<file path="src/rtl/hazard_forward_ctrl_if.sv">
// -----------------------------------------------------------------------------
// hazard_forward_ctrl_if
//
// Bundles the ID-stage hazard inputs and the pipeline control outputs of
// hazard_forward_ctrl.
//   master : pipeline side. Drives the ID instruction fields, ex_done,
//            branch_taken and ext_stall. Receives pc_write, if_id_write,
//            if_id_flush, id_ex_bubble, ex_start and rs1/rs2_forward.
//   slave  : the hazard controller (the reverse directions).
// -----------------------------------------------------------------------------
interface hazard_forward_ctrl_if #(
   parameter int REG_ADDR_W = 5
);
   // ID-stage instruction
   logic                  id_valid;
   logic [REG_ADDR_W-1:0] id_rs1;
   logic [REG_ADDR_W-1:0] id_rs2;
   logic                  id_use_rs1;
   logic                  id_use_rs2;
   logic [REG_ADDR_W-1:0] id_rd;
   logic                  id_reg_write;
   logic                  id_mem_read;
   logic                  id_multicycle;

   // Pipeline events
   logic                  ex_done;
   logic                  branch_taken;
   logic                  ext_stall;

   // Controls back to the pipeline
   logic                  pc_write;
   logic                  if_id_write;
   logic                  if_id_flush;
   logic                  id_ex_bubble;
   logic                  ex_start;
   logic [1:0]            rs1_forward;
   logic [1:0]            rs2_forward;

   modport master (
      output id_valid, id_rs1, id_rs2, id_use_rs1, id_use_rs2, id_rd,
             id_reg_write, id_mem_read, id_multicycle,
             ex_done, branch_taken, ext_stall,
      input  pc_write, if_id_write, if_id_flush, id_ex_bubble, ex_start,
             rs1_forward, rs2_forward
   );

   modport slave (
      input  id_valid, id_rs1, id_rs2, id_use_rs1, id_use_rs2, id_rd,
             id_reg_write, id_mem_read, id_multicycle,
             ex_done, branch_taken, ext_stall,
      output pc_write, if_id_write, if_id_flush, id_ex_bubble, ex_start,
             rs1_forward, rs2_forward
   );
endinterface

</file>
<file path="src/rtl/hazard_forward_ctrl.sv">
// -----------------------------------------------------------------------------
// hazard_forward_ctrl
//
// Pipeline sequencing controller for the EX-stage operand muxes. Shadows the
// destination info of the instructions in EX and MEM, produces registered
// rs1/rs2 forward selects (00 regfile, 01 EX/MEM, 10 MEM/WB) and the
// stall / flush / bubble controls for load-use hazards, taken branches,
// external memory wait and multi-cycle EX operations.
//
// Ports:
//   clk            clock
//   rst            asynchronous, active-high reset
//   bus (slave)    ID instruction fields, ex_done, branch_taken, ext_stall in;
//                  pc_write, if_id_write, if_id_flush, id_ex_bubble,
//                  ex_start, rs1_forward, rs2_forward out
//   perf_load_use, perf_flush, perf_ex_wait
//                  saturating event counters (only with HAZARD_PERF_EN)
//
// Build option: define HAZARD_PERF_EN to add the performance counters and
// the PERF_W parameter.
// -----------------------------------------------------------------------------
module hazard_forward_ctrl #(
   parameter int REG_ADDR_W = 5
`ifdef HAZARD_PERF_EN
   ,
   parameter int PERF_W     = 32
`endif
) (
   input  logic                 clk,
   input  logic                 rst,
   hazard_forward_ctrl_if.slave bus
`ifdef HAZARD_PERF_EN
   ,
   output logic [PERF_W-1:0]    perf_load_use,
   output logic [PERF_W-1:0]    perf_flush,
   output logic [PERF_W-1:0]    perf_ex_wait
`endif
);

   typedef enum logic {
      ST_RUN     = 1'b0,
      ST_EX_WAIT = 1'b1
   } state_e;

   typedef struct packed {
      logic [REG_ADDR_W-1:0] rd;
      logic                  reg_write;
      logic                  mem_read;
      logic                  valid;
   } shadow_t;

   // Shadow slots: index 0 tracks the instruction in EX, index 1 the one in MEM.
   localparam int EX  = 0;
   localparam int MEM = 1;

   state_e     state_q, state_d;
   shadow_t    sh_q [2];
   shadow_t    sh_d [2];
   logic [1:0] rs1_fwd_q, rs1_fwd_d;
   logic [1:0] rs2_fwd_q, rs2_fwd_d;
   logic       ex_start_q, ex_start_d;

   function automatic logic reg_hit(input shadow_t                s,
                                    input logic [REG_ADDR_W-1:0] rs,
                                    input logic                  use_rs);
      // x0 is hardwired, so a producer targeting it never forwards.
      return s.valid && s.reg_write && (s.rd != '0) && (s.rd == rs) && use_rs;
   endfunction

   // The youngest producer (EX) wins over the older one (MEM).
   function automatic logic [1:0] fwd_sel(input logic hit_ex, input logic hit_mem);
      if (hit_ex)  return 2'b01;
      if (hit_mem) return 2'b10;
      return 2'b00;
   endfunction

   // ---------------------------------------------------------------- hazards
   logic hit_ex_rs1, hit_ex_rs2, hit_mem_rs1, hit_mem_rs2;
   logic load_use_hzd;

   assign hit_ex_rs1  = reg_hit(sh_q[EX],  bus.id_rs1, bus.id_use_rs1);
   assign hit_ex_rs2  = reg_hit(sh_q[EX],  bus.id_rs2, bus.id_use_rs2);
   assign hit_mem_rs1 = reg_hit(sh_q[MEM], bus.id_rs1, bus.id_use_rs1);
   assign hit_mem_rs2 = reg_hit(sh_q[MEM], bus.id_rs2, bus.id_use_rs2);

   // A load in EX has no data yet; its consumer waits one cycle and then
   // picks the value up from MEM/WB.
   assign load_use_hzd = bus.id_valid & sh_q[EX].mem_read & (hit_ex_rs1 | hit_ex_rs2);

   // ------------------------------------------------------ pipeline controls
   logic pc_write_c, if_id_write_c, flush_c, bubble_c, load_use_c;

   always_comb begin
      // NOTE: every signal gets its default before the priority chain so no
      // path leaves it unassigned, which would infer a latch.
      pc_write_c    = 1'b1;
      if_id_write_c = 1'b1;
      flush_c       = 1'b0;
      bubble_c      = 1'b0;
      load_use_c    = 1'b0;
      if (rst) begin
         // Defaults already match the reset state of the pipe.
      end else if (bus.ext_stall || state_q == ST_EX_WAIT) begin
         pc_write_c    = 1'b0;
         if_id_write_c = 1'b0;
      end else if (bus.branch_taken) begin
         // The flush already removes the ID instruction, so a load-use
         // stall on it would be pointless.
         flush_c  = 1'b1;
         bubble_c = 1'b1;
      end else if (load_use_hzd) begin
         load_use_c    = 1'b1;
         pc_write_c    = 1'b0;
         if_id_write_c = 1'b0;
         bubble_c      = 1'b1;
      end
   end

   logic advance, id_enters;

   // The pipe moves only while running and memory is ready.
   assign advance   = (state_q == ST_RUN) & ~bus.ext_stall;
   assign id_enters = advance & bus.id_valid & ~bubble_c;

   // ---------------------------------------------------------- next state
   always_comb begin
      state_d    = state_q;
      sh_d       = sh_q;
      rs1_fwd_d  = rs1_fwd_q;
      rs2_fwd_d  = rs2_fwd_q;
      ex_start_d = 1'b0;

      if (advance) begin
         sh_d[MEM] = sh_q[EX];
         sh_d[EX]  = '0;
         rs1_fwd_d = 2'b00;
         rs2_fwd_d = 2'b00;
         if (id_enters) begin
            sh_d[EX].rd        = bus.id_rd;
            sh_d[EX].reg_write = bus.id_reg_write;
            sh_d[EX].mem_read  = bus.id_mem_read;
            sh_d[EX].valid     = 1'b1;
            rs1_fwd_d          = fwd_sel(hit_ex_rs1, hit_mem_rs1);
            rs2_fwd_d          = fwd_sel(hit_ex_rs2, hit_mem_rs2);
            if (bus.id_multicycle) begin
               state_d    = ST_EX_WAIT;
               ex_start_d = 1'b1;
            end
         end
      end else if (state_q == ST_EX_WAIT && bus.ex_done) begin
         // The ex_done cycle itself still holds; the pipe resumes next cycle.
         // ext_stall does not gate this exit.
         state_d = ST_RUN;
      end
   end

   // NOTE: sequential state uses non-blocking assignments so every flop
   // samples the pre-edge values of the others.
   always_ff @(posedge clk or posedge rst) begin
      if (rst) begin
         state_q    <= ST_RUN;
         sh_q[EX]   <= '0;
         sh_q[MEM]  <= '0;
         rs1_fwd_q  <= 2'b00;
         rs2_fwd_q  <= 2'b00;
         ex_start_q <= 1'b0;
      end else begin
         state_q    <= state_d;
         sh_q       <= sh_d;
         rs1_fwd_q  <= rs1_fwd_d;
         rs2_fwd_q  <= rs2_fwd_d;
         ex_start_q <= ex_start_d;
      end
   end

   assign bus.pc_write     = pc_write_c;
   assign bus.if_id_write  = if_id_write_c;
   assign bus.if_id_flush  = flush_c;
   assign bus.id_ex_bubble = bubble_c;
   assign bus.ex_start     = ex_start_q;
   assign bus.rs1_forward  = rs1_fwd_q;
   assign bus.rs2_forward  = rs2_fwd_q;

`ifdef HAZARD_PERF_EN
   // ----------------------------------------------------- perf counters
   logic [PERF_W-1:0] load_use_cnt_q, load_use_cnt_d;
   logic [PERF_W-1:0] flush_cnt_q,    flush_cnt_d;
   logic [PERF_W-1:0] ex_wait_cnt_q,  ex_wait_cnt_d;

   // Counters stick at all-ones instead of wrapping.
   function automatic logic [PERF_W-1:0] sat_inc(input logic [PERF_W-1:0] v,
                                                 input logic              en);
      return (en && v != '1) ? v + PERF_W'(1) : v;
   endfunction

   always_comb begin
      load_use_cnt_d = sat_inc(load_use_cnt_q, load_use_c);
      flush_cnt_d    = sat_inc(flush_cnt_q,    flush_c);
      ex_wait_cnt_d  = sat_inc(ex_wait_cnt_q,  state_q == ST_EX_WAIT);
   end

   always_ff @(posedge clk or posedge rst) begin
      if (rst) begin
         load_use_cnt_q <= '0;
         flush_cnt_q    <= '0;
         ex_wait_cnt_q  <= '0;
      end else begin
         load_use_cnt_q <= load_use_cnt_d;
         flush_cnt_q    <= flush_cnt_d;
         ex_wait_cnt_q  <= ex_wait_cnt_d;
      end
   end

   assign perf_load_use = load_use_cnt_q;
   assign perf_flush    = flush_cnt_q;
   assign perf_ex_wait  = ex_wait_cnt_q;
`endif

endmodule

</file>
<file path="src/flat_wrapper.sv">
// flat-port wrapper written by rule: the top's interface ports become plain ports
module hazard_forward_ctrl_flat 
#(
   parameter int REG_ADDR_W = 5

)
  (clk, rst, bus_id_valid, bus_id_rs1, bus_id_rs2, bus_id_use_rs1, bus_id_use_rs2, bus_id_rd, bus_id_reg_write, bus_id_mem_read, bus_id_multicycle, bus_ex_done, bus_branch_taken, bus_ext_stall, bus_pc_write, bus_if_id_write, bus_if_id_flush, bus_id_ex_bubble, bus_ex_start, bus_rs1_forward, bus_rs2_forward);
  hazard_forward_ctrl_if #(.REG_ADDR_W(REG_ADDR_W)) bus_i ();
  input  logic clk;
  input  logic rst;
  input wire logic [$bits(bus_i.id_valid)-1:0] bus_id_valid;
  input wire logic [$bits(bus_i.id_rs1)-1:0] bus_id_rs1;
  input wire logic [$bits(bus_i.id_rs2)-1:0] bus_id_rs2;
  input wire logic [$bits(bus_i.id_use_rs1)-1:0] bus_id_use_rs1;
  input wire logic [$bits(bus_i.id_use_rs2)-1:0] bus_id_use_rs2;
  input wire logic [$bits(bus_i.id_rd)-1:0] bus_id_rd;
  input wire logic [$bits(bus_i.id_reg_write)-1:0] bus_id_reg_write;
  input wire logic [$bits(bus_i.id_mem_read)-1:0] bus_id_mem_read;
  input wire logic [$bits(bus_i.id_multicycle)-1:0] bus_id_multicycle;
  input wire logic [$bits(bus_i.ex_done)-1:0] bus_ex_done;
  input wire logic [$bits(bus_i.branch_taken)-1:0] bus_branch_taken;
  input wire logic [$bits(bus_i.ext_stall)-1:0] bus_ext_stall;
  output wire logic [$bits(bus_i.pc_write)-1:0] bus_pc_write;
  output wire logic [$bits(bus_i.if_id_write)-1:0] bus_if_id_write;
  output wire logic [$bits(bus_i.if_id_flush)-1:0] bus_if_id_flush;
  output wire logic [$bits(bus_i.id_ex_bubble)-1:0] bus_id_ex_bubble;
  output wire logic [$bits(bus_i.ex_start)-1:0] bus_ex_start;
  output wire logic [$bits(bus_i.rs1_forward)-1:0] bus_rs1_forward;
  output wire logic [$bits(bus_i.rs2_forward)-1:0] bus_rs2_forward;
  assign bus_i.id_valid = bus_id_valid;
  assign bus_i.id_rs1 = bus_id_rs1;
  assign bus_i.id_rs2 = bus_id_rs2;
  assign bus_i.id_use_rs1 = bus_id_use_rs1;
  assign bus_i.id_use_rs2 = bus_id_use_rs2;
  assign bus_i.id_rd = bus_id_rd;
  assign bus_i.id_reg_write = bus_id_reg_write;
  assign bus_i.id_mem_read = bus_id_mem_read;
  assign bus_i.id_multicycle = bus_id_multicycle;
  assign bus_i.ex_done = bus_ex_done;
  assign bus_i.branch_taken = bus_branch_taken;
  assign bus_i.ext_stall = bus_ext_stall;
  assign bus_pc_write = bus_i.pc_write;
  assign bus_if_id_write = bus_i.if_id_write;
  assign bus_if_id_flush = bus_i.if_id_flush;
  assign bus_id_ex_bubble = bus_i.id_ex_bubble;
  assign bus_ex_start = bus_i.ex_start;
  assign bus_rs1_forward = bus_i.rs1_forward;
  assign bus_rs2_forward = bus_i.rs2_forward;
  hazard_forward_ctrl #(.REG_ADDR_W(REG_ADDR_W)) u_core (.clk(clk), .rst(rst), .bus(bus_i));
endmodule
</file>
<file path="config.mk">
export PLATFORM = asap7
export DESIGN_NAME = hazard_forward_ctrl_flat
export DESIGN_NICKNAME = d
export VERILOG_FILES = /design/src/rtl/hazard_forward_ctrl_if.sv /design/src/rtl/hazard_forward_ctrl.sv /design/src/flat_wrapper.sv
export SDC_FILE = /design/constraint.sdc
export NUM_CORES = 1
export LEC_CHECK = 0
export BUFFER_PORTS_ARGS = -buffer_cell BUFx4_ASAP7_75t_R
export CORE_MARGIN = 0.5
export CORE_UTILIZATION = 55
export CORNER = BC
export DETAILED_ROUTE_END_ITERATION = 16
export PLACE_DENSITY = 0.82
export SLEW_MARGIN = 15
export SYNTH_ARGS = -nofsm -noshare
export SYNTH_HDL_FRONTEND = slang
export SYNTH_SLANG_ARGS = --single-unit
</file>
<file path="constraint.sdc">
# times in ps, capacitances in fF
create_clock -name clk -period 408 [get_ports clk]
set_input_delay 20.4 -clock clk [delete_from_list [all_inputs] [get_ports clk]]
set_output_delay 20.4 -clock clk [all_outputs]
set_load 3 [all_outputs]
</file>
* Word-level counts from Yosys, hierarchy flattened
Cells that the tools add are included.
** Word-level totals
- Flip-flop bits (word level) :: 21
- Latch bits :: 0
- Bits in writable memories :: 0
- ROM bits :: 0
- Memories kept :: 0
** Operators by class
- Add/sub/neg operators :: 0
- Multiply operators :: 0
- Div/mod/pow operators :: 0
- $lt $le $gt $ge :: 0
- Equal/unequal tests :: 6
- Shifts and indexed selects :: 0
- Muxes and demuxes :: 43
- Bitwise gates (word level) :: 9
- Reductions and logical operators :: 18
** Operators with widths (number)
- 2-to-1 mux 1 bit :: 32
- == test 5 bit :: 4
- 2-to-1 mux 2 bit :: 10
- logical AND 1 bit :: 13
- nonzero test 5 bit :: 2
- 2-to-1 mux 8 bit :: 1
- bitwise AND 1 bit :: 5
- inequality test 2 bit, second input constant :: 2
- inverter 1 bit :: 3
- AND reduction 3 bit :: 1
- nonzero test 2 bit :: 1
- logical OR 1 bit :: 1
- OR 1 bit :: 1

* Logic depth before layout (Yosys ltp)
Gate-level depths: netlist (run 1).
- Word-level depth :: 20
- Depth in mapped cells :: 6
- Mapped depth without buffers :: 5

* Worst setup path before layout (run 1)
No wires, ideal clock.
- Kind :: flip-flop to output port
- Start point :: register u_core.sh_q[14] (netlist name)
- End point :: output port bus_pc_write
- Arrival :: 185.8 ps
- Data required time :: 387.6 ps
- Path slack :: 201.8 ps
- Stages on the path, launching flop included :: 7
- Cell sequence :: DFFASRHQNx1 -> AND4x1 -> AOI211x1 -> AND3x1 -> OA211x2 -> OAI21x1 -> BUFx2
** On the way
- Cells in the longest elaborated chain, start to end :: 10
** Ends and longest elaborated chain
- from (decl) :: line hazard_forward_ctrl.sv:57 : shadow_t sh_q [2];
- from (signal, indexed assignment) :: line hazard_forward_ctrl.sv:162 : sh_q[EX] <= '0;
- from (signal, indexed assignment) :: line hazard_forward_ctrl.sv:163 : sh_q[MEM] <= '0;
- from (signal assigned) :: line hazard_forward_ctrl.sv:169 : sh_q <= sh_d;
- nonzero test 5 bit :: line hazard_forward_ctrl.sv:67 : return s.valid && s.reg_write && (s.rd != '0) && (s.rd == rs) && use_rs;
- logical AND 1 bit (3 in a row) :: line hazard_forward_ctrl.sv:67
- OR 1 bit (*) :: line hazard_forward_ctrl.sv:88 : assign load_use_hzd = bus.id_valid & sh_q[EX].mem_read & (hit_ex_rs1 | hit_ex_rs2);
- bitwise AND 1 bit (*) :: line hazard_forward_ctrl.sv:88
- 2-to-1 mux 1 bit (*) (4 in a row)
- to (decl) :: line flat_wrapper.sv:23 : output wire logic [$bits(bus_i.pc_write)-1:0] bus_pc_write;
Every way passes the cells marked *; elsewhere a longest branch is shown, timed or not.

* Worst setup path in the final report (run 1)
- Start point :: register u_core.sh_q[11] (netlist name)
- End point :: output port bus_if_id_write
** On the way
- Cells in the longest elaborated chain, start to end :: 10
** Ends and longest elaborated chain
- nonzero test 5 bit :: line hazard_forward_ctrl.sv:67
- logical AND 1 bit (3 in a row) :: line hazard_forward_ctrl.sv:67
- OR 1 bit (*) :: line hazard_forward_ctrl.sv:88
- bitwise AND 1 bit (*) :: line hazard_forward_ctrl.sv:88
- 2-to-1 mux 1 bit (*) :: line hazard_forward_ctrl.sv:111 : end else if (load_use_hzd) begin
- 2-to-1 mux 1 bit (*) :: line hazard_forward_ctrl.sv:106 : end else if (bus.branch_taken) begin
- 2-to-1 mux 1 bit (*) :: line hazard_forward_ctrl.sv:103 : end else if (bus.ext_stall || state_q == ST_EX_WAIT) begin
- 2-to-1 mux 1 bit (*) :: line hazard_forward_ctrl.sv:101 : if (rst) begin
- to (decl) :: line flat_wrapper.sv:24 : output wire logic [$bits(bus_i.if_id_write)-1:0] bus_if_id_write;
Marks and branches as above.

==> metrics.txt, run 1 <==
# TYPE chip_impl_metric gauge
chip_impl_metric{name="clk_latency",unit="ps"} 36
chip_impl_metric{name="clk_pin_slew",unit="ps"} 28
chip_impl_metric{name="drt-wirelength-per-cell",unit="um"} 1.582
chip_impl_metric{name="grt_max_degree",unit=""} 29
chip_impl_metric{name="initial_utilization",unit=""} 0.5719
chip_impl_metric{name="cp.arrival",unit="ps"} 243
chip_impl_metric{name="ctsLongestPathBuffers",unit=""} 2
chip_impl_info{name="critical_path.top_delay_family",value="compound AO/OA/AOI/OAI gates"} 1
chip_impl_metric{name="static-leakage-power",unit="uW"} 0.01272
chip_impl_info{name="status",value="finished clean"} 1
chip_impl_metric{name="gp_congestion",unit=""} 0.4874
chip_impl_metric{name="design.portCount",unit=""} 35
chip_impl_metric{name="cp.buffers_inverters",unit=""} 1
chip_impl_metric{name="global_route.usage.total",unit=""} 0.1033
chip_impl_metric{name="total_power",unit="uW"} 191.7
chip_impl_info{name="worst_hold_path_type",value="in -> reg"} 1
chip_impl_info{name="hold_path_startpoint",value="bus_id_multicycle"} 1
chip_impl_info{name="critical_path.cell_chain",value="AND4x1 -> AOI211x1 -> AND3x1 -> OA211x2 -> OAI21x1 -> BUFx4"} 1
chip_impl_metric{name="drt-initial-drc-count",unit=""} 28
chip_impl_info{name="synth_flop_cell",value="DFFASRHQNx1_ASAP7_75t_R"} 1
chip_impl_info{name="grt_setup_unrepaired",value="no"} 1
chip_impl_metric{name="first_pass_iters",unit=""} 2
chip_impl_metric{name="cts_inserted_buffers",unit=""} 3
chip_impl_metric{name="dp_hpwl",unit="um"} 280.5
chip_impl_metric{name="synth-compound-area-share",unit=""} 0.2459
chip_impl_metric{name="layout-drive-gt1-share",unit=""} 0.4863
chip_impl_metric{name="slew_violations",unit=""} 0
chip_impl_info{name="cts_tree",value="done"} 1
chip_impl_metric{name="finalSetupTns",unit="ps"} 0
chip_impl_metric{name="crit_fanout",unit=""} 6
chip_impl_metric{name="detail-route-antenna-nets",unit=""} 0
chip_impl_metric{name="power-per-cell-area",unit="nW/um^2"} 7753
chip_impl_info{name="setup.worst_path.end_class",value="primary output"} 1
chip_impl_metric{name="detail_route.wirelength",unit="um"} 356
chip_impl_metric{name="layout.nets",unit=""} 210
chip_impl_metric{name="synthXorXnorAreaFrac",unit=""} 0.1383
chip_impl_metric{name="die_width",unit="um"} 6.809
chip_impl_metric{name="yosys_warnings",unit=""} 1
chip_impl_metric{name="n_antenna_cell",unit=""} 0
chip_impl_metric{name="die-height",unit="um"} 6.809
chip_impl_metric{name="global_route_wire_length_before_repair",unit="um"} 558
chip_impl_metric{name="setup_viol_count_final",unit=""} 0
chip_impl_metric{name="ys_ff_latch",unit=""} 21
chip_impl_metric{name="synth-adder-area-share",unit=""} 0
chip_impl_metric{name="htree_levels",unit=""} 1
chip_impl_metric{name="synthCells",unit=""} 122
chip_impl_info{name="yosys.cell_count.top_type",value="DFFASRHQNx1_ASAP7_75t_R"} 1
chip_impl_info{name="crit-reg2reg-capture",value="u_core.bus.rs2_forward[0]$_DFFE_PP0P_"} 1
chip_impl_metric{name="hold_violations",unit=""} 0
chip_impl_info{name="dominant_combinational_cell_family_by_area_after_synthesis",value="compound AO/OA/AOI/OAI gates"} 1
chip_impl_metric{name="synth-simple-area-share",unit=""} 0.1225
chip_impl_metric{name="max_freq",unit="GHz"} 3.792
chip_impl_metric{name="worstPathRequired",unit="ps"} 388
chip_impl_info{name="yosysTopAreaCell",value="DFFASRHQNx1_ASAP7_75t_R"} 1
chip_impl_metric{name="worst_ir_drop_vdd",unit="V"} 0.005045
chip_impl_info{name="worst_path_max_delay_cell",value="DFFASRHQNx1_ASAP7_75t_R"} 1
chip_impl_info{name="crit_path_start_kind",value="flop"} 1
chip_impl_metric{name="relSlewSlack",unit=""} 0.5005
chip_impl_metric{name="clock-skew-final",unit="ps"} 4.342
chip_impl_metric{name="routed_vias",unit=""} 1347
chip_impl_info{name="crit_type",value="reg -> out"} 1
chip_impl_metric{name="maxCapViolCount",unit=""} 0
chip_impl_info{name="yosys-top-cells-area",value="DFFASRHQNx1_ASAP7_75t_R, XNOR2x2_ASAP7_75t_R, XOR2x2_ASAP7_75t_R"} 1
chip_impl_metric{name="cts_num_sinks",unit=""} 21
chip_impl_metric{name="synth_cell_type_count",unit=""} 26
chip_impl_metric{name="async_flop_share",unit=""} 1.000
chip_impl_metric{name="synthDominantCellAreaShare",unit=""} 0.4289
chip_impl_metric{name="critPathMaxStageDelay",unit="ps"} 56
chip_impl_metric{name="hold-path-cell-count",unit=""} 2
chip_impl_metric{name="area_delta_synth_final",unit="%"} 33.23
chip_impl_metric{name="drt_drc_violations_left",unit=""} 0
chip_impl_metric{name="timing.reg2reg.worst_path_depth",unit=""} 4
chip_impl_metric{name="cts_post_setup_buffers_inserted",unit=""} 0
chip_impl_metric{name="vias_per_cell",unit=""} 5.987
chip_impl_metric{name="placeableCoreArea",unit="um^2"} 32.46
chip_impl_metric{name="grt_pass1_vias",unit=""} 1255
chip_impl_metric{name="syn-cell-area",unit="um^2"} 18.56
chip_impl_metric{name="std_cell_rows",unit=""} 21
chip_impl_metric{name="grt.overflow.total",unit=""} 0
chip_impl_metric{name="die_area",unit="um^2"} 46.36
chip_impl_metric{name="actual_slew_at_the_worst_max_slew_pin",unit="ps"} 159.8
chip_impl_info{name="ys_top_cells_by_count",value="DFFASRHQNx1_ASAP7_75t_R, INVx1_ASAP7_75t_R, OA21x2_ASAP7_75t_R"} 1
chip_impl_metric{name="rrSetupSlack",unit="ps"} 184
chip_impl_metric{name="io_buffer_count",unit=""} 34
chip_impl_metric{name="min_period",unit="ps"} 263.7
chip_impl_info{name="reg2reg_from",value="u_core.state_q$_DFFE_PP0P_"} 1
chip_impl_metric{name="yosysSeqAreaShare",unit=""} 0.4289
chip_impl_info{name="cts-root-buf",value="BUFx2_ASAP7_75t_R"} 1
chip_impl_metric{name="mapped_avg_cell_area",unit="um^2"} 0.1521
chip_impl_info{name="holdPathEnd",value="u_core.bus.ex_start$_DFF_PP0_"} 1
chip_impl_metric{name="final.period_utilization",unit=""} 0.6464
-- flip-flops by register name, summed over array words and instances (netlist names) --
| name | flops |
|---|---|
| u_core.sh_q | 15 |
| u_core.bus.rs1_forward | 2 |
| u_core.bus.rs2_forward | 2 |
| u_core.bus.ex_start | 1 |
| u_core.state_q | 1 |
-- how the worst max path moves through the flow --
stage | startpoint | endpoint | cells after the start
after floorplan | u_core.sh_q[14]$_DFFE_PP0P_ | bus_pc_write | 6
after detailed placement | rst | u_core.bus.rs1_forward[0]$_DFFE_PP0P_ | 6
final | u_core.sh_q[11]$_DFFE_PP0P_ | bus_if_id_write | 6
after global placement | rst | u_core.bus.rs2_forward[0]$_DFFE_PP0P_ | 6
after global routing | u_core.sh_q[11]$_DFFE_PP0P_ | bus_if_id_write | 6
after CTS | u_core.sh_q[15]$_DFFE_PP0P_ | bus_if_id_write | 6
-- where the power goes --
part / switching (uW) / internal [uW] / total (uW)
logic: 24.9 / 40.0 / 64.9
clock network: 24.3 / 26.6 / 50.9
registers: 11.3 / 64.6 / 76.0
-- timing repair --
action / CTS / global route
hold buffers: 6 / 1
endpoints found under the hold margin: 6 / 1
gates resized for setup: 0 / 0
-- cells in the final DEF (no fill, tap or decap), types with 2 or more instances in the layout --
cell type	instances
BUFx4_ASAP7_75t_R	34
AO22x2_ASAP7_75t_R	7
AOI211x1_ASAP7_75t_R	3
AO32x1_ASAP7_75t_R	4
OA21x2_ASAP7_75t_R	12
AO21x2_ASAP7_75t_R	2
AOI21x1_ASAP7_75t_R	2
AND4x1_ASAP7_75t_R	5
OAI21x1_ASAP7_75t_R	4
AND2x2_ASAP7_75t_R	4
AO21x1_ASAP7_75t_R	2
DFFASRHQNx1_ASAP7_75t_R	21
NAND2x1_ASAP7_75t_R	8
TIEHIx1_ASAP7_75t_R	21
XNOR2x2_ASAP7_75t_R	8
XOR2x2_ASAP7_75t_R	8
BUFx2_ASAP7_75t_R	10
AND3x1_ASAP7_75t_R	2
INVx1_ASAP7_75t_R	18
-- routing by layer --
layer	wire length, um	track usage
M7	0	0
M6	0	0
M5	12	0.03497
M4	34	0.03438
M3	188	0.2206
M2	120	0.2169
-- area by class of cell --
type,count,area [um^2]
clock buffers,4,0.4520
fillers,168,7.727
inverters,18,0.7873
multi-input cells,78,9.404
flip-flops and latches,21,7.961
well taps,42,1.225
tie cells,21,0.9185
repair buffers,41,3.980
-- stage by stage --
step | setup slack, ps | hold slack [ps] | instances | utilization | area, um^2
2_1_floorplan | 201.8 | 21.66 | 142 | - | 19.44
3_3_place_gp | 185.2 | 39.48 | 214 | 0.7323 | 23.77
3_5_place_dp | 181.9 | 39.68 | 214 | 0.7323 | 23.77
4_1_cts | 147.3 | 0.03655 | 224 | 0.7597 | 24.65
5_1_grt | 139.3 | 0.4112 | 225 | 0.7619 | 24.73
6_report | 144.3 | 1.704 | 225 | 0.7619 | 24.73
-- cells by family (layout without fill, tap and decap cells) --
| kind of cell | Yosys count | count (layout) |
|---|---|---|
| compound gates | 38 | 38 |
| simple gates | 24 | 24 |
| buf+inv | 22 | 63 |
| flops | 21 | 21 |
| xor+xnor | 16 | 16 |
| other cells | 1 | 21 |
No activity file was read; power rests on OpenSTA's default activity.
==> run 2, diff against run 1 <==
--- a/config.mk
+++ b/config.mk
@@ -7,10 +7,10 @@
 export LEC_CHECK = 0
 export BUFFER_PORTS_ARGS = -buffer_cell BUFx4_ASAP7_75t_R
 export CORE_MARGIN = 0.5
-export CORE_UTILIZATION = 55
+export CORE_UTILIZATION = 48
 export CORNER = BC
 export DETAILED_ROUTE_END_ITERATION = 16
-export PLACE_DENSITY = 0.82
+export PLACE_DENSITY = 0.76
 export SLEW_MARGIN = 15
 export SYNTH_ARGS = -nofsm -noshare
 export SYNTH_HDL_FRONTEND = slang
==> constraint.sdc (replaced) <==
# times in ps, capacitances in fF
create_clock -name clk -period 220 [get_ports clk]
set_input_delay 11 -clock clk [delete_from_list [all_inputs] [get_ports clk]]
set_output_delay 11 -clock clk [all_outputs]
set_load 3 [all_outputs]
==> run 2 against run 1 <==
  * Critical path depth did not move
  * Sequential share of layout area shrank 1.2 points
  * The flow now finishes with violations (negative setup slack)
  * First-iteration DRC count down 61%
  * Final area rose by 3.7%
  * Register-to-register slack worse by 170 ps
  * Highest routed layer unchanged
  * Hold slack is essentially flat
  * Non-clock buffer count grew 11
  * Worst setup slack worse by 150 ps
  * Largest cell class unchanged
  * Die area rose by 12%
  * Cell count rose by 5.8%
  * Global-route usage down 0.85 points
  * Clock skew is 1.2 ps lower
==> metrics.txt, run 2 (synthesis results as in run 1) <==
# TYPE chip_impl_metric gauge
chip_impl_metric{name="final.period_utilization",unit=""} 1.009
chip_impl_metric{name="routed_vias",unit=""} 1397
chip_impl_metric{name="setup_slack",unit="ps"} -1.893
chip_impl_metric{name="gp_congestion",unit=""} 0.4738
chip_impl_metric{name="global_route.usage.total",unit=""} 0.09483
chip_impl_metric{name="worstPathRequired",unit="ps"} 209
chip_impl_metric{name="die_area",unit="um^2"} 52.10
chip_impl_metric{name="cts_num_sinks",unit=""} 21
chip_impl_metric{name="num-fill-cells",unit=""} 201
chip_impl_metric{name="grt_max_degree",unit=""} 28
chip_impl_metric{name="detail-route-antenna-nets",unit=""} 0
chip_impl_metric{name="detail_route.wirelength",unit="um"} 358
chip_impl_metric{name="clock-skew-final",unit="ps"} 3.138
chip_impl_metric{name="comb_power_share",unit=""} 0.376
chip_impl_metric{name="global_route_wire_length_before_repair",unit="um"} 592
chip_impl_metric{name="power-per-cell-area",unit="nW/um^2"} 13060
chip_impl_info{name="most-common-layout-cells",value="BUFx4_ASAP7_75t_R, DFFASRHQNx1_ASAP7_75t_R, TIEHIx1_ASAP7_75t_R"} 1
chip_impl_metric{name="slew_violations",unit=""} 0
chip_impl_info{name="max_flop_register",value="u_core.sh_q"} 1
chip_impl_metric{name="power.sequential.fraction",unit=""} 0.418
chip_impl_metric{name="clk_latency",unit="ps"} 35
chip_impl_info{name="crit_path_start_kind",value="flop"} 1
chip_impl_metric{name="layout.nets",unit=""} 221
chip_impl_metric{name="placeableCoreArea",unit="um^2"} 36.57
chip_impl_metric{name="layout-drive-gt1-share",unit=""} 0.5206
chip_impl_info{name="layout_commonest_cell",value="BUFx4_ASAP7_75t_R"} 1
chip_impl_info{name="critical_path.top_delay_family",value="flip-flops"} 1
chip_impl_metric{name="worst_ir_drop_vdd",unit="V"} 0.003962
chip_impl_info{name="violated_checks",value="negative setup slack"} 1
chip_impl_info{name="cts_tree",value="done"} 1
chip_impl_metric{name="vias_per_cell",unit=""} 5.870
chip_impl_metric{name="relSlewSlack",unit=""} 0.7696
chip_impl_metric{name="drt-wirelength-per-cell",unit="um"} 1.504
chip_impl_info{name="setup.worst_path.end_class",value="primary output"} 1
chip_impl_metric{name="multi_input_comb_area",unit="um^2"} 9.419
chip_impl_metric{name="std_cell_rows",unit=""} 22
chip_impl_metric{name="cp.buffers_inverters",unit=""} 1
chip_impl_metric{name="seqCellArea",unit="um^2"} 7.961
chip_impl_metric{name="ctsLongestPathBuffers",unit=""} 2
chip_impl_metric{name="place_ws",unit="ps"} 23.91
chip_impl_metric{name="switching_power",unit="uW"} 112.6
chip_impl_metric{name="internal_power",unit="uW"} 222.2
chip_impl_metric{name="min_period",unit="ps"} 221.9
chip_impl_info{name="cts-root-buf",value="BUFx2_ASAP7_75t_R"} 1
chip_impl_metric{name="pwr-share-clk",unit=""} 0.205
chip_impl_metric{name="dp_hpwl",unit="um"} 277.4
chip_impl_metric{name="static-leakage-power",unit="uW"} 0.01361
chip_impl_info{name="worst_hold_path_type",value="in -> reg"} 1
chip_impl_metric{name="grt_pass1_vias",unit=""} 1364
chip_impl_metric{name="grt.overflow.total",unit=""} 0
chip_impl_info{name="worst_path_max_delay_cell",value="DFFASRHQNx1_ASAP7_75t_R"} 1
chip_impl_metric{name="actual_slew_at_the_worst_max_slew_pin",unit="ps"} 73.72
chip_impl_metric{name="critPathMaxStageDelay",unit="ps"} 56
chip_impl_metric{name="setup_viol_count_final",unit=""} 2
chip_impl_metric{name="clk_pin_slew",unit="ps"} 27
chip_impl_info{name="worstSetupStartpoint",value="u_core.sh_q[11]$_DFFE_PP0P_"} 1
chip_impl_metric{name="n_antenna_cell",unit=""} 0
chip_impl_info{name="hold_path_startpoint",value="bus_id_rd[3]"} 1
chip_impl_info{name="grt_setup_unrepaired",value="yes"} 1
chip_impl_metric{name="area_delta_synth_final",unit="%"} 38.18
chip_impl_metric{name="maxCapViolCount",unit=""} 0
chip_impl_metric{name="io_buffer_count",unit=""} 34
chip_impl_metric{name="largest_register_ffs",unit=""} 15
chip_impl_metric{name="final.hold.worst_slack",unit="ps"} 1.672
chip_impl_metric{name="cp.arrival",unit="ps"} 211
chip_impl_metric{name="drt-initial-drc-count",unit=""} 11
chip_impl_info{name="critical_path.cell_chain",value="XOR2x2 -> AND4x1 -> AND2x2 -> OA211x2 -> OAI21x1 -> BUFx4f"} 1
chip_impl_metric{name="design.portCount",unit=""} 35
chip_impl_metric{name="crit_fanout",unit=""} 4
chip_impl_metric{name="max_freq",unit="GHz"} 4.507
chip_impl_metric{name="die_width",unit="um"} 7.218
chip_impl_metric{name="hold_violations",unit=""} 0
chip_impl_metric{name="p_sw_frac",unit=""} 0.3363
chip_impl_metric{name="cts_inserted_buffers",unit=""} 3
chip_impl_metric{name="initial_utilization",unit=""} 0.5076
chip_impl_metric{name="first_pass_iters",unit=""} 2
chip_impl_info{name="reg2reg_from",value="u_core.sh_q[15]$_DFFE_PP0P_"} 1
chip_impl_metric{name="drt_drc_violations_left",unit=""} 0
chip_impl_info{name="crit_type",value="reg -> out"} 1
chip_impl_info{name="status",value="finished with violations"} 1
chip_impl_metric{name="htree_levels",unit=""} 1
chip_impl_metric{name="die-height",unit="um"} 7.218
run 2: per-layer routing:
metal | share of wire | global-route usage | up-vias | wire [um]
M7 | 0 | 0 | - | 0
M2 | 0.38 | 0.2047 | 770 | 137
M4 | 0.061 | 0.02405 | 18 | 22
M1 | - | - | 540 | -
M6 | 0 | 0 | 0 | 0
M5 | 0.022 | 0.03257 | 0 | 8
M3 | 0.53 | 0.2008 | 69 | 188
run 2: timing repair:
action	CTS	global route
gates resized for setup	4	1
endpoints found under the setup margin	3	3
pin swaps	9	1
cloned	0	0
hold buffers	9	0
setup buffers	4	2
endpoints found under the hold margin	9	0
run 2: through the flow:
step / cell area [um^2] / TNS, ps / util / total power, uW / instances
2_1_floorplan: 19.44 / 0 / - / 229.8 / 142
3_3_place_gp: 24.09 / 0 / 0.6587 / 260.0 / 219
3_5_place_dp: 24.09 / 0 / 0.6587 / 261.5 / 219
4_1_cts: 25.44 / -2.866 / 0.6958 / 333.6 / 236
5_1_grt: 25.65 / -16.51 / 0.7014 / 345.3 / 238
6_report: 25.65 / -3.558 / 0.7014 / 334.9 / 238
run 2: final cells by class:
cell class / instances / area share
inverters: 18 / 0.03070
well taps: 44 / 0.05003
repair buffers: 52 / 0.1944
clock buffers: 4 / 0.01137
tie cells: 21 / 0.03582
multi-input cells: 78 / 0.3673
flip-flops and latches: 21 / 0.3104
run 2: worst reg2reg max path, stage by stage (launching register included):
cell and delay, ps:
DFFASRHQNx1_ASAP7_75t_R 54, AND4x1_ASAP7_75t_R 27, AOI211x1_ASAP7_75t_R 17, BUFx3_ASAP7_75t_R 18, AND4x1_ASAP7_75t_R 14, AOI21x1_ASAP7_75t_R 36
AO32x1_ASAP7_75t_R 29
run 2: path summary, 6_finish.rpt:
| check | to | cells after the start | slack, ps |
|---|---|---|---|
| setup / recovery | bus_if_id_write | 6 | -2 |
| hold / removal | u_core.sh_q[14]$_DFFE_PP0P_ | 3 | 2 |
| setup reg to reg | u_core.bus.rs1_forward[1]$_DFFE_PP0P_ | 6 | 12 |
| hold reg to reg | u_core.bus.rs1_forward[0]$_DFFE_PP0P_ | 2 | 46 |
| max in group asynchronous | u_core.sh_q[13]$_DFFE_PP0P_ | 3 | 202 |
| min in group asynchronous | u_core.bus.rs2_forward[0]$_DFFE_PP0P_ | 3 | 2 |
run 2: power by group through the flow:
stage	clock (uW)	combinational [uW]	sequential [uW]
6_report	68.8	126	140
3_5_place_dp	0	118	143
4_1_cts	69.2	124	140
3_3_place_gp	0	117	143
2_1_floorplan	0	89.9	140
5_1_grt	73.1	131	141
==> run 3, diff against run 2 <==
--- a/config.mk
+++ b/config.mk
@@ -7,10 +7,11 @@
 export LEC_CHECK = 0
 export BUFFER_PORTS_ARGS = -buffer_cell BUFx4_ASAP7_75t_R
 export CORE_MARGIN = 0.5
-export CORE_UTILIZATION = 48
+export CORE_UTILIZATION = 50
 export CORNER = BC
+export CTS_BUF_LIST = BUFx4_ASAP7_75t_R
 export DETAILED_ROUTE_END_ITERATION = 16
-export PLACE_DENSITY = 0.76
+export PLACE_DENSITY = 0.79
 export SLEW_MARGIN = 15
 export SYNTH_ARGS = -nofsm -noshare
 export SYNTH_HDL_FRONTEND = slang
==> run 3 against run 2 <==
  * The flow finishes with violations (negative hold slack, negative setup slack)
  * Clock power grew 17%
  * Worst setup slack lost 3.0 ps
  * Total power grew 4.1%
  * Core utilization grew 3.0 points
  * Count of clock-buffer cells in the layout shrank 1
  * Sequential cell count is the same
  * Critical path depth is the same
  * Combinational power is essentially flat
==> metrics.txt, run 3 (synthesis results as in run 1) <==
# TYPE chip_impl_metric gauge
chip_impl_metric{name="detail-route-antenna-nets",unit=""} 0
chip_impl_metric{name="drt_drc_violations_left",unit=""} 0
chip_impl_metric{name="power-per-cell-area",unit="nW/um^2"} 13260
chip_impl_metric{name="actual_slew_at_the_worst_max_slew_pin",unit="ps"} 70.44
chip_impl_metric{name="die_area",unit="um^2"} 50.30
chip_impl_metric{name="die_width",unit="um"} 7.092
chip_impl_metric{name="first_pass_iters",unit=""} 3
chip_impl_metric{name="die-height",unit="um"} 7.092
chip_impl_metric{name="comb_power_share",unit=""} 0.367
chip_impl_metric{name="max_freq",unit="GHz"} 4.447
chip_impl_info{name="worst_path_max_delay_cell",value="DFFASRHQNx1_ASAP7_75t_R"} 1
chip_impl_info{name="worst_hold_path_type",value="in -> async"} 1
chip_impl_metric{name="drt-initial-drc-count",unit=""} 31
chip_impl_metric{name="global_route_wire_length_before_repair",unit="um"} 608
chip_impl_info{name="setup.worst_path.end_class",value="primary output"} 1
chip_impl_metric{name="dp_hpwl",unit="um"} 271.4
chip_impl_metric{name="final.hold.worst_slack",unit="ps"} -0.6300
chip_impl_metric{name="n_antenna_cell",unit=""} 0
chip_impl_metric{name="cp.buffers_inverters",unit=""} 1
chip_impl_metric{name="hold_violations",unit=""} 2
chip_impl_metric{name="area_delta_synth_final",unit="%"} 41.56
chip_impl_metric{name="crit_fanout",unit=""} 4
chip_impl_info{name="layout_commonest_cell",value="BUFx4_ASAP7_75t_R"} 1
chip_impl_metric{name="cts_num_sinks",unit=""} 21
chip_impl_metric{name="vias_per_cell",unit=""} 5.653
chip_impl_metric{name="worst_ir_drop_vdd",unit="V"} 0.004443
chip_impl_metric{name="total_power",unit="uW"} 348.4
chip_impl_metric{name="cp.arrival",unit="ps"} 214
chip_impl_metric{name="io_buffer_count",unit=""} 34
chip_impl_metric{name="clk_pin_slew",unit="ps"} 18
chip_impl_info{name="crit_path_start_kind",value="flop"} 1
chip_impl_metric{name="initial_utilization",unit=""} 0.5166
chip_impl_metric{name="final.period_utilization",unit=""} 1.022
chip_impl_metric{name="placeableCoreArea",unit="um^2"} 35.93
chip_impl_metric{name="relSlewSlack",unit=""} 0.7799
chip_impl_metric{name="static-leakage-power",unit="uW"} 0.01403
chip_impl_metric{name="grt_max_degree",unit=""} 28
chip_impl_metric{name="slew_violations",unit=""} 0
chip_impl_metric{name="power.sequential.fraction",unit=""} 0.402
chip_impl_info{name="critical_path.cell_chain",value="AND4x1 -> AOI211x1 -> AND3x1 -> OA211x2 -> OAI21x1 -> BUFx4f"} 1
chip_impl_metric{name="layout.nets",unit=""} 228
chip_impl_metric{name="routed_vias",unit=""} 1385
chip_impl_metric{name="layout.cell_area.non_filler",unit="um^2"} 26.27
chip_impl_metric{name="worstPathRequired",unit="ps"} 209
chip_impl_info{name="violated_checks",value="negative hold slack, negative setup slack"} 1
chip_impl_metric{name="setup_slack",unit="ps"} -4.856
chip_impl_metric{name="p_sw_frac",unit=""} 0.3268
chip_impl_metric{name="clock-skew-final",unit="ps"} 2.327
chip_impl_metric{name="design.portCount",unit=""} 35
chip_impl_metric{name="htree_levels",unit=""} 1
chip_impl_info{name="cts-root-buf",value="BUFx4_ASAP7_75t_R"} 1
chip_impl_info{name="cts_tree",value="done"} 1
chip_impl_metric{name="setup_viol_count_final",unit=""} 2
chip_impl_metric{name="internal_power",unit="uW"} 234.6
chip_impl_metric{name="total_cell_area_at_the_placement_stage",unit="um^2"} 24.09
chip_impl_metric{name="cts_inserted_buffers",unit=""} 3
chip_impl_info{name="crit_type",value="reg -> out"} 1
chip_impl_metric{name="critPathMaxStageDelay",unit="ps"} 54
chip_impl_metric{name="min_period",unit="ps"} 224.9
chip_impl_info{name="max_flop_register",value="u_core.sh_q"} 1
chip_impl_info{name="grt_setup_unrepaired",value="yes"} 1
chip_impl_info{name="status",value="finished with violations"} 1
chip_impl_info{name="critical_path.top_delay_family",value="compound AO/OA/AOI/OAI gates"} 1
chip_impl_metric{name="drt-wirelength-per-cell",unit="um"} 1.400
chip_impl_metric{name="ctsLongestPathBuffers",unit=""} 2
chip_impl_metric{name="switching_power",unit="uW"} 113.9
chip_impl_metric{name="grt.overflow.total",unit=""} 0
chip_impl_metric{name="global_route.usage.total",unit=""} 0.09668
chip_impl_metric{name="postLayoutCoreUtil",unit=""} 0.7313
chip_impl_info{name="most-common-layout-cells",value="BUFx4_ASAP7_75t_R, DFFASRHQNx1_ASAP7_75t_R, TIEHIx1_ASAP7_75t_R"} 1
chip_impl_metric{name="grt_pass1_vias",unit=""} 1461
chip_impl_metric{name="detail_route.wirelength",unit="um"} 343
chip_impl_metric{name="largest_register_ffs",unit=""} 15
chip_impl_metric{name="std_cell_rows",unit=""} 22
chip_impl_metric{name="gp_congestion",unit=""} 0.4828
chip_impl_metric{name="clk_latency",unit="ps"} 40
chip_impl_metric{name="layout-drive-gt1-share",unit=""} 0.5373
chip_impl_metric{name="pwr-share-clk",unit=""} 0.231
chip_impl_metric{name="place_ws",unit="ps"} 24.95
chip_impl_metric{name="maxCapViolCount",unit=""} 0
-- run 3: worst paths after layout --
check | slack, ps | cells after the start | to | startpoint
setup / recovery | -5 | 6 | bus_if_id_write | u_core.sh_q[15]$_DFFE_PP0P_
hold / removal | -0.6 | 3 | u_core.sh_q[9]$_DFFE_PP0P_ | rst
setup reg to reg | 4 | 7 | u_core.bus.rs1_forward[1]$_DFFE_PP0P_ | u_core.sh_q[15]$_DFFE_PP0P_
hold reg to reg | 46 | 2 | u_core.bus.rs2_forward[0]$_DFFE_PP0P_ | u_core.bus.rs2_forward[0]$_DFFE_PP0P_
max in group asynchronous | 205 | 3 | u_core.sh_q[7]$_DFFE_PP0P_ | rst
min in group clk | 3 | 3 | u_core.state_q$_DFFE_PP0P_ | bus_id_multicycle
-- run 3: timing repair --
item                                    4_1_cts  5_1_grt
setup buffers                                 4        1
resized for setup                             5        1
hold endpoints to repair                      9        0
endpoints found under the setup margin        3        3
hold buffers                                 17        0
pin swaps                                     9        2
-- run 3: tightest hold or removal path, stage by stage --
cell and delay [ps]:
BUFx4_ASAP7_75t_R 16, INVx1_ASAP7_75t_R 7, BUFx3_ASAP7_75t_R 27
-- run 3: power by group through the flow --
stage / Combinational [uW] / Clock [uW] / Sequential (uW)
after global routing: 134 / 85.7 / 142
after floorplan: 89.9 / 0 / 140
after detailed placement: 118 / 0 / 143
after CTS: 127 / 81.8 / 140
after global placement: 117 / 0 / 143
final: 128 / 80.4 / 140
-- run 3: per-stage QoR --
| stage | setup TNS [ps] | instances |
|---|---|---|
| after floorplan | 0 | 142 |
| after detailed placement | 0 | 219 |
| final | -9.407 | 245 |
| after global placement | 0 | 219 |
| after global routing | -33.69 | 245 |
| after CTS | -10.13 | 244 |
-- run 3: final cells by class --
type | count | area, um^2
fill | 180 | 9.652
multi-input combinational | 78 | 9.419
sequential | 21 | 7.961
timing repair buffer | 59 | 5.540
tap | 44 | 1.283
tie | 21 | 0.9185
inverter | 18 | 0.7873
clock buffer | 3 | 0.3062
clock inverter | 1 | 0.05832
-- run 3: per-layer routing --
| metal | vias up | global-route usage | part of all wire | wire [um] |
|---|---|---|---|---|
| M2 | 732 | 0.1979 | 0.33 | 114 |
| M1 | 554 | - | - | - |
| M5 | 0 | 0.03049 | 0.038 | 13 |
| M3 | 74 | 0.2201 | 0.56 | 191 |
| M7 | - | 0 | 0 | 0 |
| M6 | 0 | 0 | 0 | 0 |
| M4 | 25 | 0.01855 | 0.067 | 23 |
